===== src/rtl/wb_arbiter_ctrl.sv =====
// Register-file write-back sequencer: arbitrates N_SRC sources onto the MemToReg mux and write port.
// Define WB_FAST_EN to drop the mux-settle SELECT cycle (1 write per cycle).
module wb_arbiter_ctrl #(
  parameter int N_SRC    = 9,
  parameter int EXC_SRC  = 5,
  parameter int EXC_DEST = 31
) (
  input  logic               clk,
  input  logic               reset,
  input  logic [N_SRC-1:0]   req,
  input  logic [5*N_SRC-1:0] dest_flat,
  output logic [N_SRC-1:0]   ack,
  output logic [3:0]         mem_to_reg,
  output logic               reg_write,
  output logic [4:0]         write_reg,
  output logic               busy
);

  localparam int SEL_W = 4;

  typedef enum logic [1:0] {IDLE, SELECT, WRITE} state_t;

  state_t             state_q, state_d;
  logic [SEL_W-1:0]   rr_q, rr_d;
  logic [SEL_W-1:0]   sel_q, sel_d;
  logic [4:0]         wreg_q, wreg_d;
  logic               regw_q, regw_d;
  logic [N_SRC-1:0]   ack_q, ack_d;

  logic [N_SRC-1:0]   masked;
  logic               win_valid;
  logic [SEL_W-1:0]   win_idx;
  logic [4:0]         win_dest;
  logic               take;

  function automatic logic [SEL_W-1:0] rr_after(input logic [SEL_W-1:0] g);
    int n;
    n = int'(g) + 1;
    if (n >= N_SRC) n = 0;
    if (n == EXC_SRC) n = n + 1;
    if (n >= N_SRC) n = 0;
    return SEL_W'(n);
  endfunction

  // The source being acked in WRITE still holds req this cycle, so it must not win again.
  always_comb begin
    masked = req;
    if (state_q == WRITE) masked[sel_q] = 1'b0;
    win_valid = 1'b0;
    win_idx   = '0;
    for (int k = N_SRC - 1; k >= 0; k--) begin
      int idx;
      idx = int'(rr_q) + k;
      if (idx >= N_SRC) idx = idx - N_SRC;
      if (idx != EXC_SRC && masked[idx]) begin
        win_valid = 1'b1;
        win_idx   = SEL_W'(idx);
      end
    end
    if (masked[EXC_SRC]) begin
      win_valid = 1'b1;
      win_idx   = SEL_W'(EXC_SRC);
    end
    win_dest = (win_idx == SEL_W'(EXC_SRC)) ? 5'(EXC_DEST) : dest_flat[5*win_idx +: 5];
  end

  // NOTE: every output of this block gets a default first so no path leaves a latch behind.
  always_comb begin
    state_d = state_q;
    rr_d    = rr_q;
    sel_d   = sel_q;
    wreg_d  = wreg_q;
    regw_d  = 1'b0;
    ack_d   = '0;
    take    = 1'b0;
`ifdef WB_FAST_EN
    if (win_valid) begin
      take      = 1'b1;
      state_d   = WRITE;
      regw_d    = (win_dest != 5'd0);
      ack_d[win_idx] = 1'b1;
    end else begin
      state_d = IDLE;
    end
`else
    case (state_q)
      IDLE: begin
        if (win_valid) begin
          take    = 1'b1;
          state_d = SELECT;
        end
      end
      SELECT: begin
        state_d       = WRITE;
        regw_d        = (wreg_q != 5'd0);
        ack_d[sel_q]  = 1'b1;
      end
      WRITE: begin
        if (win_valid) begin
          take    = 1'b1;
          state_d = SELECT;
        end else begin
          state_d = IDLE;
        end
      end
      default: state_d = IDLE;
    endcase
`endif
    if (take) begin
      sel_d  = win_idx;
      wreg_d = win_dest;
      if (win_idx != SEL_W'(EXC_SRC)) rr_d = rr_after(win_idx);
    end
  end

  // NOTE: sequential state uses non-blocking assignments so every register samples pre-edge values.
  always_ff @(posedge clk or negedge reset) begin
    if (!reset) begin
      state_q <= IDLE;
      rr_q    <= '0;
      sel_q   <= '0;
      wreg_q  <= '0;
      regw_q  <= 1'b0;
      ack_q   <= '0;
    end else begin
      state_q <= state_d;
      rr_q    <= rr_d;
      sel_q   <= sel_d;
      wreg_q  <= wreg_d;
      regw_q  <= regw_d;
      ack_q   <= ack_d;
    end
  end

  assign ack        = ack_q;
  assign mem_to_reg = sel_q;
  assign reg_write  = regw_q;
  assign write_reg  = wreg_q;
  assign busy       = (state_q != IDLE);

endmodule


===== config.mk =====
export PLATFORM = asap7
export DESIGN_NAME = wb_arbiter_ctrl
export DESIGN_NICKNAME = d
export VERILOG_FILES = /design/src/rtl/wb_arbiter_ctrl.sv
export SDC_FILE = /design/constraint.sdc
export NUM_CORES = 1
export LEC_CHECK = 0
export BUFFER_PORTS_ARGS = -buffer_cell BUFx2_ASAP7_75t_R
export CELL_PAD_IN_SITES_DETAIL_PLACEMENT = 2
export CELL_PAD_IN_SITES_GLOBAL_PLACEMENT = 2
export CORE_AREA = 1.2 1.2 14.3 14.5
export CORNER = TC
export CTS_CLUSTER_DIAMETER = 30
export DETAILED_ROUTE_END_ITERATION = 16
export DIE_AREA = 0 0 15.5 15.7
export PLACE_DENSITY = 0.87
export SYNTH_ARGS = -nofsm -noshare
export SYNTH_HDL_FRONTEND = slang
export SYNTH_SLANG_ARGS = --single-unit

===== constraint.sdc =====
# times in ps, capacitances in fF
create_clock -name clk -period 650 [get_ports clk]
set_clock_uncertainty 5 [all_clocks]
set_input_delay 65 -clock clk [delete_from_list [all_inputs] [get_ports clk]]
set_output_delay 65 -clock clk [all_outputs]
set_load 0.5 [all_outputs]

==> results of run 1 <==
## power by group
| group | switching, mW | internal, mW |
|---|---|---|
| Combinational | 0.434 | 0.341 |
| Sequential | 0.0144 | 0.0523 |
| Clock | 0.0153 | 0.00957 |
## how the worst max path moves through the flow
stage / from / to / slack (ps)
after floorplan: rr_q[2] / rr_q[2] / 100
after global placement: rr_q[1] / rr_q[2] / 33
after detailed placement: mem_to_reg[2] / rr_q[2] / 25
after CTS: mem_to_reg[2] / rr_q[1] / 23
after global routing: mem_to_reg[2] / rr_q[1] / 2
final: mem_to_reg[2] / rr_q[1] / 11
## worst reg2reg max path, stage delays in order (launching register included)
cell	delay (ps)
DFFASRHQNx1	107
OR5x1	94
AO22x1	51
OA211x2	36
AO221x1	35
AO32x1	58
NAND2x1	22
AND4x1	39
AOI211x1	76
NAND2x1	52
AND4x1	37
AO21x2	17
## cell usage in the layout, fill, tap and decap left out, drive strengths merged, types with 3 or more instances in the layout
cell	count
BUF	96
AO21	54
AND2	51
NAND2	42
INV	39
AO221	33
OA21	30
AND3	29
DFFASRHQN	25
TIEHI	25
AND4	19
OR3	19
OA211	15
OR4	15
NOR2	14
OR2	13
AND5	12
XNOR2	10
AOI21	10
OAI21	8
AO31	7
AOI211	7
AO32	6
AOI221	5
OR5	4
OA31	4
AO211	4
AO22	3
## area by class of cell
type                       instances  share of cell area, %
inverter                          38                  2.475
tie                               25                  1.573
multi-input combinational        426                  67.46
timing repair buffer              93                  10.22
clock inverter                     1                 0.1678
sequential                        25                  13.64
tap                               96                  4.028
clock buffer                       3                 0.4405
## cells by family (layout without fill, tap and decap cells)
logic type / Yosys count / after routing / synth area share, %
compound gates: 194 / 194 / 39.56
xor+xnor: 11 / 11 / 2.859
buf+inv: 82 / 135 / 8.578
flops: 25 / 25 / 15.36
other cells: 1 / 25 / 0.07089
simple gates: 221 / 221 / 33.58
## metal layers
metal	part of all wire (%)	up-vias	track usage (%)
M2	35	3380	22.61
M3	50	518	22.68
M4	12	60	2.827
M6	0	0	0
M1	-	2150	-
M7	0	-	0
M5	3.1	0	1.853
==> impl_metrics.py, run 1 <==
metrics = {
    "critical_path": {
        "cp.depth": 11,
        "path_buf_inv": 0,
        "worstPathRequired_ps": 688,
        "timing.rr.end": "rr_q[1]",
        "critPathLaunchType": "flip-flop",
        "crit_type": "flip-flop to flip-flop",
        "cp-end-kind": "flip-flop",
        "arrival_ps": 677,
        "rrSetupSlack_ps": 11,
        "crit_chain": "OR5x1 > AO22x1 > OA211x2 > AO221x1 > AO32x1 > NAND2x1 > AND4x1 > AOI211x1 > NAND2x1 > AND4x1 > AO21x2",
        "r2r_start": "mem_to_reg[2]",
        "worstPathMaxFanout": 14,
        "cpLargestDelayFamily": "compound AO/OA/AOI/OAI gates",
        "rr_worst_depth": 11,
        "worst_path_max_delay_cell": "DFFASRHQNx1",
        "max_stage_delay_ps": 107,
    },
    "final_layout": {
        "diodes": 0,
        "area_growth_pct": 12.64,
        "n_fill_cell": 1098,
        "multi_input_area_sq_um": 46.89,
        "fin_cells": 707,
        "design_area_sq_um": 69.50,
        "final_core_util_pct": 41.21,
        "finalNetCount": 668,
        "drive_gt1_share_pct": 39.77,
        "seqCellArea_sq_um": 9.477,
        "largest_register_ffs": 9,
    },
    "global_route": {
        "grt_pass1_vias": 5662,
        "grt_usage_pct": 10.42,
        "grt_max_degree": 33,
        "grt_overflow_total": 0,
        "grt_pass1_wl_mm": 3.239,
    },
    "worst_hold_path": {
        "hold_path_class": "input port to async pin",
    },
    "sta": {
        "finalSetupTns_ps": 0,
        "worst_pin_slew_ps": 149.8,
        "hold_ws_ps": 17.16,
        "slew_viol_final": 0,
        "setup_ws_ps": 10.68,
        "period_needed_ps": 639.3,
        "hold_viol": 0,
        "max_clock_freq_mhz": 1564,
        "relSlewSlack_pct": 53.20,
        "post-route-period-util_pct": 98.36,
        "rsz0062_at_grt": "no",
        "setup_viol": 0,
    },
    "cts": {
        "cts_buffer_depth": 2,
        "clockRootBuffer": "BUFx4",
        "ctsResizeCount": 0,
        "cts_made_buffers": 3,
        "cts_tree": "built",
        "cts_setup_buffers": 0,
        "htree_levels": 1,
        "hold_buffers": 0,
        "insertion_delay_ps": 55,
        "clk_pin_slew_ps": 29,
        "cts_num_sinks": 25,
    },
    "power": {
        "powerDensity_nw_per_um2": 12470,
        "power_leakage_nw": 50.67,
        "finalPower_mw": 0.8668,
        "ir_worst_vdd_mv": 2.211,
    },
    "synthesis": {
        "synthDominantCellAreaShare_pct": 15.36,
        "ys_ff_latch": 25,
        "synthArstFlopShare_pct": 100.0,
        "avgSynthCellArea_sq_um": 0.1155,
        "synth_ff_type": "DFFASRHQNx1",
        "seq_area_frac_synth_pct": 15.36,
        "synth.distinct_cells": 45,
        "yosysMostFrequentCell": "AO21x1",
        "synthTopCellsByCount": "AO21x1, AND2x2, NAND2x1",
        "synthCells": 534,
        "yosys_warnings": 1,
        "synth_area_leader_cell": "DFFASRHQNx1",
        "synth.cell_area_sq_um": 61.70,
        "synth_area_leaders": "DFFASRHQNx1, AO221x1, AO21x1",
    },
    "routing": {
        "dr.pass1.iters": 4,
        "drc": 0,
        "ant_nets": 0,
        "wl_per_cell_microns": 3.103,
        "totalWireLength_mm": 2.194,
        "routed-via-count": 6108,
        "drt-initial-drc-count": 137,
        "vias_per_cell": 8.639,
        "wl_m3_mm": 1.099,
        "m4_length_microns": 264,
        "wl_m2_microns": 759,
    },
    "place": {
        "portBuffers": 75,
        "hpwl_mm": 1.752,
        "dp_cells": 703,
        "dpl_cell_area_sq_um": 69.08,
        "place_ws_ps": 25.17,
        "place.gp.congestion": 0.6414,
    },
    "floorplanning": {
        "die-area_sq_um": 243.4,
        "num_rows": 48,
        "die_w_microns": 15.50,
        "io_pins": 76,
        "start_util_pct": 36.58,
        "die_y_microns": 15.70,
        "core-area_sq_um": 168.7,
    },
    "status": {
        "status": "finished clean",
    },
    "run": {
        "cap_viol_max_count": 0,
    },
}
Power figures use the tool's default switching activity.
==> run 2, diff against run 1 <==
--- a/config.mk
+++ b/config.mk
@@ -13,7 +13,7 @@
 export CTS_CLUSTER_DIAMETER = 30
 export DETAILED_ROUTE_END_ITERATION = 16
 export DIE_AREA = 0 0 15.5 15.7
-export PLACE_DENSITY = 0.87
+export PLACE_DENSITY_LB_ADDON = 0.2
 export SYNTH_ARGS = -nofsm -noshare
 export SYNTH_HDL_FRONTEND = slang
 export SYNTH_SLANG_ARGS = --single-unit
==> run 2 against run 1 <==
- register-to-register slack gained 10 ps
- cell area grew 0.38%
- global-route usage grew 0.056 points
- highest routed layer unchanged
- first-iteration DRC count grew 27%
- worst setup slack gained 10 ps
- critical endpoint unchanged
- count of clock-buffer cells in the layout is the same
- cell count grew 0.14%
- largest power group unchanged
- clock power is essentially flat
==> impl_metrics.py, run 2 (same netlist as run 1, synthesis figures left out) <==
metrics = {
    "final_layout": {
        "final_cell_mix": "BUFx2, AO21x1, AND2x2",
        "diodes": 0,
        "n_fill_cell": 1089,
        "fin_cells": 708,
        "finalNetCount": 669,
        "multi_input_area_sq_um": 46.89,
        "area_growth_pct": 13.07,
        "layout_commonest_cell": "BUFx2",
        "seqCellArea_sq_um": 9.477,
        "largest_register_ffs": 9,
        "drive_gt1_share_pct": 39.87,
    },
    "sta": {
        "setup_viol": 0,
        "relSlewSlack_pct": 55.56,
        "worst_pin_slew_ps": 142.2,
        "setup_ws_ps": 20.92,
        "hold_ws_ps": 16.06,
        "post-route-period-util_pct": 96.78,
        "period_needed_ps": 629.1,
        "slew_viol_final": 0,
        "hold_viol": 0,
        "max_clock_freq_mhz": 1590,
        "rsz0062_at_grt": "no",
        "finalSetupTns_ps": 0,
    },
    "cts": {
        "cts_num_sinks": 25,
        "clk_pin_slew_ps": 29,
        "cts_made_buffers": 3,
        "clockRootBuffer": "BUFx4",
        "htree_levels": 1,
        "insertion_delay_ps": 55,
        "cts_buffer_depth": 2,
        "hold_buffers": 0,
        "ctsResizeCount": 0,
        "cts_tree": "built",
        "cts_setup_buffers": 0,
    },
    "floorplanning": {
        "die-area_sq_um": 243.4,
        "core-area_sq_um": 168.7,
        "num_rows": 48,
        "start_util_pct": 36.58,
        "io_pins": 76,
        "die_w_microns": 15.50,
        "die_y_microns": 15.70,
    },
    "critical_path": {
        "path_buf_inv": 1,
        "crit_chain": "INVx1 > NAND2x1 > AND4x1 > OA21x2 > OA31x2 > AO32x1 > AO211x2 > AO221x1 > AOI211x1 > OR4x2 > NAND2x1 > AND4x1 > AO21x2",
        "max_stage_delay_ps": 78,
        "crit_type": "flip-flop to flip-flop",
        "cp.depth": 13,
        "worstPathRequired_ps": 687,
        "worst_path_max_delay_cell": "OR4x2",
        "cpLargestDelayFamily": "simple AND/OR/NAND/NOR gates",
        "arrival_ps": 666,
        "worstPathMaxFanout": 24,
        "rr_worst_depth": 13,
        "critPathLaunchType": "flip-flop",
        "cp-end-kind": "flip-flop",
    },
    "global_route": {
        "grt_usage_pct": 10.48,
        "grt_pass1_vias": 5657,
        "grt_overflow_total": 0,
        "grt_pass1_wl_mm": 3.243,
        "grt_max_degree": 31,
    },
    "place": {
        "dp_cells": 704,
        "hpwl_mm": 1.734,
        "place_ws_ps": 32.66,
        "portBuffers": 75,
        "place.gp.congestion": 0.6414,
    },
    "routing": {
        "wl_per_cell_microns": 3.099,
        "drc": 0,
        "ant_nets": 0,
        "totalWireLength_mm": 2.194,
        "drt-initial-drc-count": 174,
        "routed-via-count": 5982,
        "dr.pass1.iters": 4,
        "vias_per_cell": 8.449,
    },
    "power": {
        "ir_worst_vdd_mv": 2.958,
        "finalPower_mw": 0.8721,
        "powerDensity_nw_per_um2": 12500,
        "power_leakage_nw": 51.19,
    },
    "status": {
        "status": "finished clean",
    },
    "worst_hold_path": {
        "hold_path_class": "input port to async pin",
    },
    "run": {
        "cap_viol_max_count": 0,
    },
}
## run 2: cell types whose count changed in the layout (fill, tap and decap cells not counted)
cell and delta:
BUFx6f +3, BUFx3 -2
## run 2: path summary, 6_finish.rpt
path                       slack, ps           end           from
max in group asynchronous        597  write_reg[0]          reset
setup / recovery                  21       rr_q[1]        rr_q[0]
min in group clk                  42  write_reg[1]  dest_flat[41]
hold / removal                    16        ack[4]          reset
hold reg to reg                   66  write_reg[2]   write_reg[2]
setup reg to reg                  21       rr_q[1]        rr_q[0]
## run 2: cell type report
cell class / count / area share (%)
clock inverter: 1 / 0.1672
inverter: 38 / 2.466
multi-input combinational: 426 / 67.21
clock buffer: 3 / 0.4389
tie: 25 / 1.567
timing repair buffer: 94 / 10.55
tap: 96 / 4.013
sequential: 25 / 13.58
## run 2: metrics by stage
step           cell area, sq um  util, %
6_report                  69.77    41.36
5_1_grt                   69.77    41.36
4_1_cts                   69.77    41.36
3_5_place_dp              69.34    41.11
3_3_place_gp              69.34    41.11
2_1_floorplan             62.75        -
## run 2: routing by layer
layer	wire, microns	GRT usage [%]	up-vias
M7	0	0	-
M2	816	22.89	3378
M3	1096	22.80	399
M4	219	2.843	53
M5	62	1.701	0
M6	0	0	0
M1	-	-	2152
## run 2: power breakdown
| part | switching [mW] | leakage [nW] | internal, mW | total [mW] |
|---|---|---|---|---|
| Clock | 0.0155 | 0.512 | 0.00958 | 0.0251 |
| Combinational | 0.431 | 46.5 | 0.347 | 0.779 |
| Sequential | 0.0160 | 4.13 | 0.0523 | 0.0682 |
==> run 3, diff against run 2 <==
--- a/config.mk
+++ b/config.mk
@@ -14,6 +14,7 @@
 export DETAILED_ROUTE_END_ITERATION = 16
 export DIE_AREA = 0 0 15.5 15.7
 export PLACE_DENSITY_LB_ADDON = 0.2
+export REMOVE_ABC_BUFFERS = 1
 export SYNTH_ARGS = -nofsm -noshare
 export SYNTH_HDL_FRONTEND = slang
 export SYNTH_SLANG_ARGS = --single-unit
==> run 3 against run 2 <==
- clock power increased by 16%
- critical path type unchanged
- combinational power is 0.6% higher
- global-route usage up 0.22 points
==> impl_metrics.py, run 3 (same netlist as run 1, synthesis figures left out) <==
metrics = {
    "floorplanning": {
        "core-area_sq_um": 168.7,
        "die_y_microns": 15.70,
        "io_pins": 76,
        "start_util_pct": 36.58,
        "num_rows": 48,
        "die-area_sq_um": 243.4,
        "die_w_microns": 15.50,
    },
    "critical_path": {
        "max_stage_delay_ps": 79,
        "arrival_ps": 663,
        "r2r_start": "rr_q[2]",
        "worstPathRequired_ps": 686,
        "path_buf_inv": 1,
        "worstPathMaxFanout": 32,
        "crit_chain": "BUFx6f > NAND2x2 > NAND2x1 > AO221x1 > AO33x2 > OR4x1 > AOI22x1 > AO211x2 > AO221x1 > AOI211x1 > OR4x2 > NAND2x1 > AND4x1 > AO21x2",
        "worst_path_max_delay_cell": "OR4x2",
        "rr_worst_depth": 14,
        "critPathLaunch": "rr_q[2]",
        "cpLargestDelayFamily": "simple AND/OR/NAND/NOR gates",
        "crit_type": "flip-flop to flip-flop",
        "critPathLaunchType": "flip-flop",
        "cp-end-kind": "flip-flop",
        "cp.depth": 14,
    },
    "cts": {
        "ctsResizeCount": 0,
        "clk_pin_slew_ps": 27,
        "cts_tree": "built",
        "insertion_delay_ps": 54,
        "cts_num_sinks": 25,
        "cts_setup_buffers": 0,
        "cts_made_buffers": 3,
        "htree_levels": 1,
        "cts_buffer_depth": 2,
        "clockRootBuffer": "BUFx4",
        "hold_buffers": 0,
    },
    "final_layout": {
        "diodes": 0,
        "design_area_sq_um": 69.88,
        "finalNetCount": 668,
        "drive_gt1_share_pct": 39.77,
        "area_growth_pct": 13.26,
        "layout_commonest_cell": "BUFx2",
        "final_cell_mix": "BUFx2, AO21x1, AND2x2",
        "final_core_util_pct": 41.43,
        "fin_cells": 707,
        "largest_register_ffs": 9,
    },
    "routing": {
        "wl_m2_microns": 802,
        "routed-via-count": 6026,
        "ant_nets": 0,
        "drc": 0,
        "vias_per_cell": 8.523,
        "m4_length_microns": 171,
        "drt-initial-drc-count": 208,
        "wl_per_cell_microns": 3.134,
        "totalWireLength_mm": 2.216,
        "dr.pass1.iters": 4,
        "wl_m3_mm": 1.147,
    },
    "global_route": {
        "grtUsagem3_pct": 23.70,
        "grt_usage_pct": 10.70,
        "grt_max_degree": 33,
        "use_m2_pct": 23.38,
        "grt_overflow_total": 0,
        "grt_pass1_vias": 5648,
        "busiest_layer": "M3",
        "grt_pass1_wl_mm": 3.286,
        "m4_usage_pct": 1.613,
    },
    "place": {
        "dp_cells": 700,
        "dpl_cell_area_sq_um": 68.99,
        "hpwl_mm": 1.744,
        "place_ws_ps": 13.11,
        "portBuffers": 75,
        "place.gp.congestion": 0.6230,
    },
    "sta": {
        "hold_viol": 0,
        "setup_viol": 0,
        "worst_pin_slew_ps": 116.5,
        "post-route-period-util_pct": 96.44,
        "slew_viol_final": 0,
        "rsz0062_at_grt": "no",
        "setup_ws_ps": 23.14,
        "relSlewSlack_pct": 63.58,
        "max_clock_freq_mhz": 1595,
        "period_needed_ps": 626.9,
    },
    "run": {
        "cap_viol_max_count": 0,
    },
    "power": {
        "ir_worst_vdd_mv": 3.221,
        "power_leakage_nw": 51.60,
        "powerDensity_nw_per_um2": 12580,
        "finalPower_mw": 0.8789,
    },
    "status": {
        "status": "finished clean",
    },
    "worst_hold_path": {
        "hold_path_class": "input port to async pin",
    },
}
run 3: cell types whose count changed in the layout (fill, tap and decap cells not counted), sizes merged:
| cell | previous run | this run |
|---|---|---|
| INV | 39 | 38 |
run 3: routing by layer:
metal / vias up / part of all wire [%]
M1: 2150 / -
M2: 3391 / 36
M3: 410 / 52
M4: 75 / 7.7
M5: 0 / 4.3
M6: 0 / 0
M7: - / 0
run 3: where the power goes:
part	total, mW	switching, mW	leakage [nW]	internal, mW
combinational	0.784	0.437	46.8	0.347
clock	0.0292	0.0143	0.665	0.0149
sequential	0.0655	0.0132	4.13	0.0523
total	0.879	0.465	51.6	0.414
run 3: cell type report:
cell class	instances	area [sq um]
repair buffers	93	7.392
well taps	96	2.799
fillers	1174	98.78
tie cells	25	1.094
clock buffers	4	0.5103
multi-input cells	426	46.89
inverters	38	1.720
flip-flops and latches	25	9.477
run 3: final timing paths:
| path | slack [ps] | end |
|---|---|---|
| max in group asynchronous | 596 | ack[0] |
| worst min register to register | 65 | write_reg[4] |
| worst max-delay path | 23 | rr_q[1] |
| min in group clk | 45 | write_reg[2] |
| worst max register to register | 23 | rr_q[1] |
| worst min-delay path | 16 | ack[2] |
run 3: stage by stage:
step,hold WS [ps],TNS (ps)
after global routing,17.40,0
final,15.99,0
after CTS,18.25,0
after detailed placement,66.72,0
after global placement,66.25,0
after floorplan,38.84,-337.5
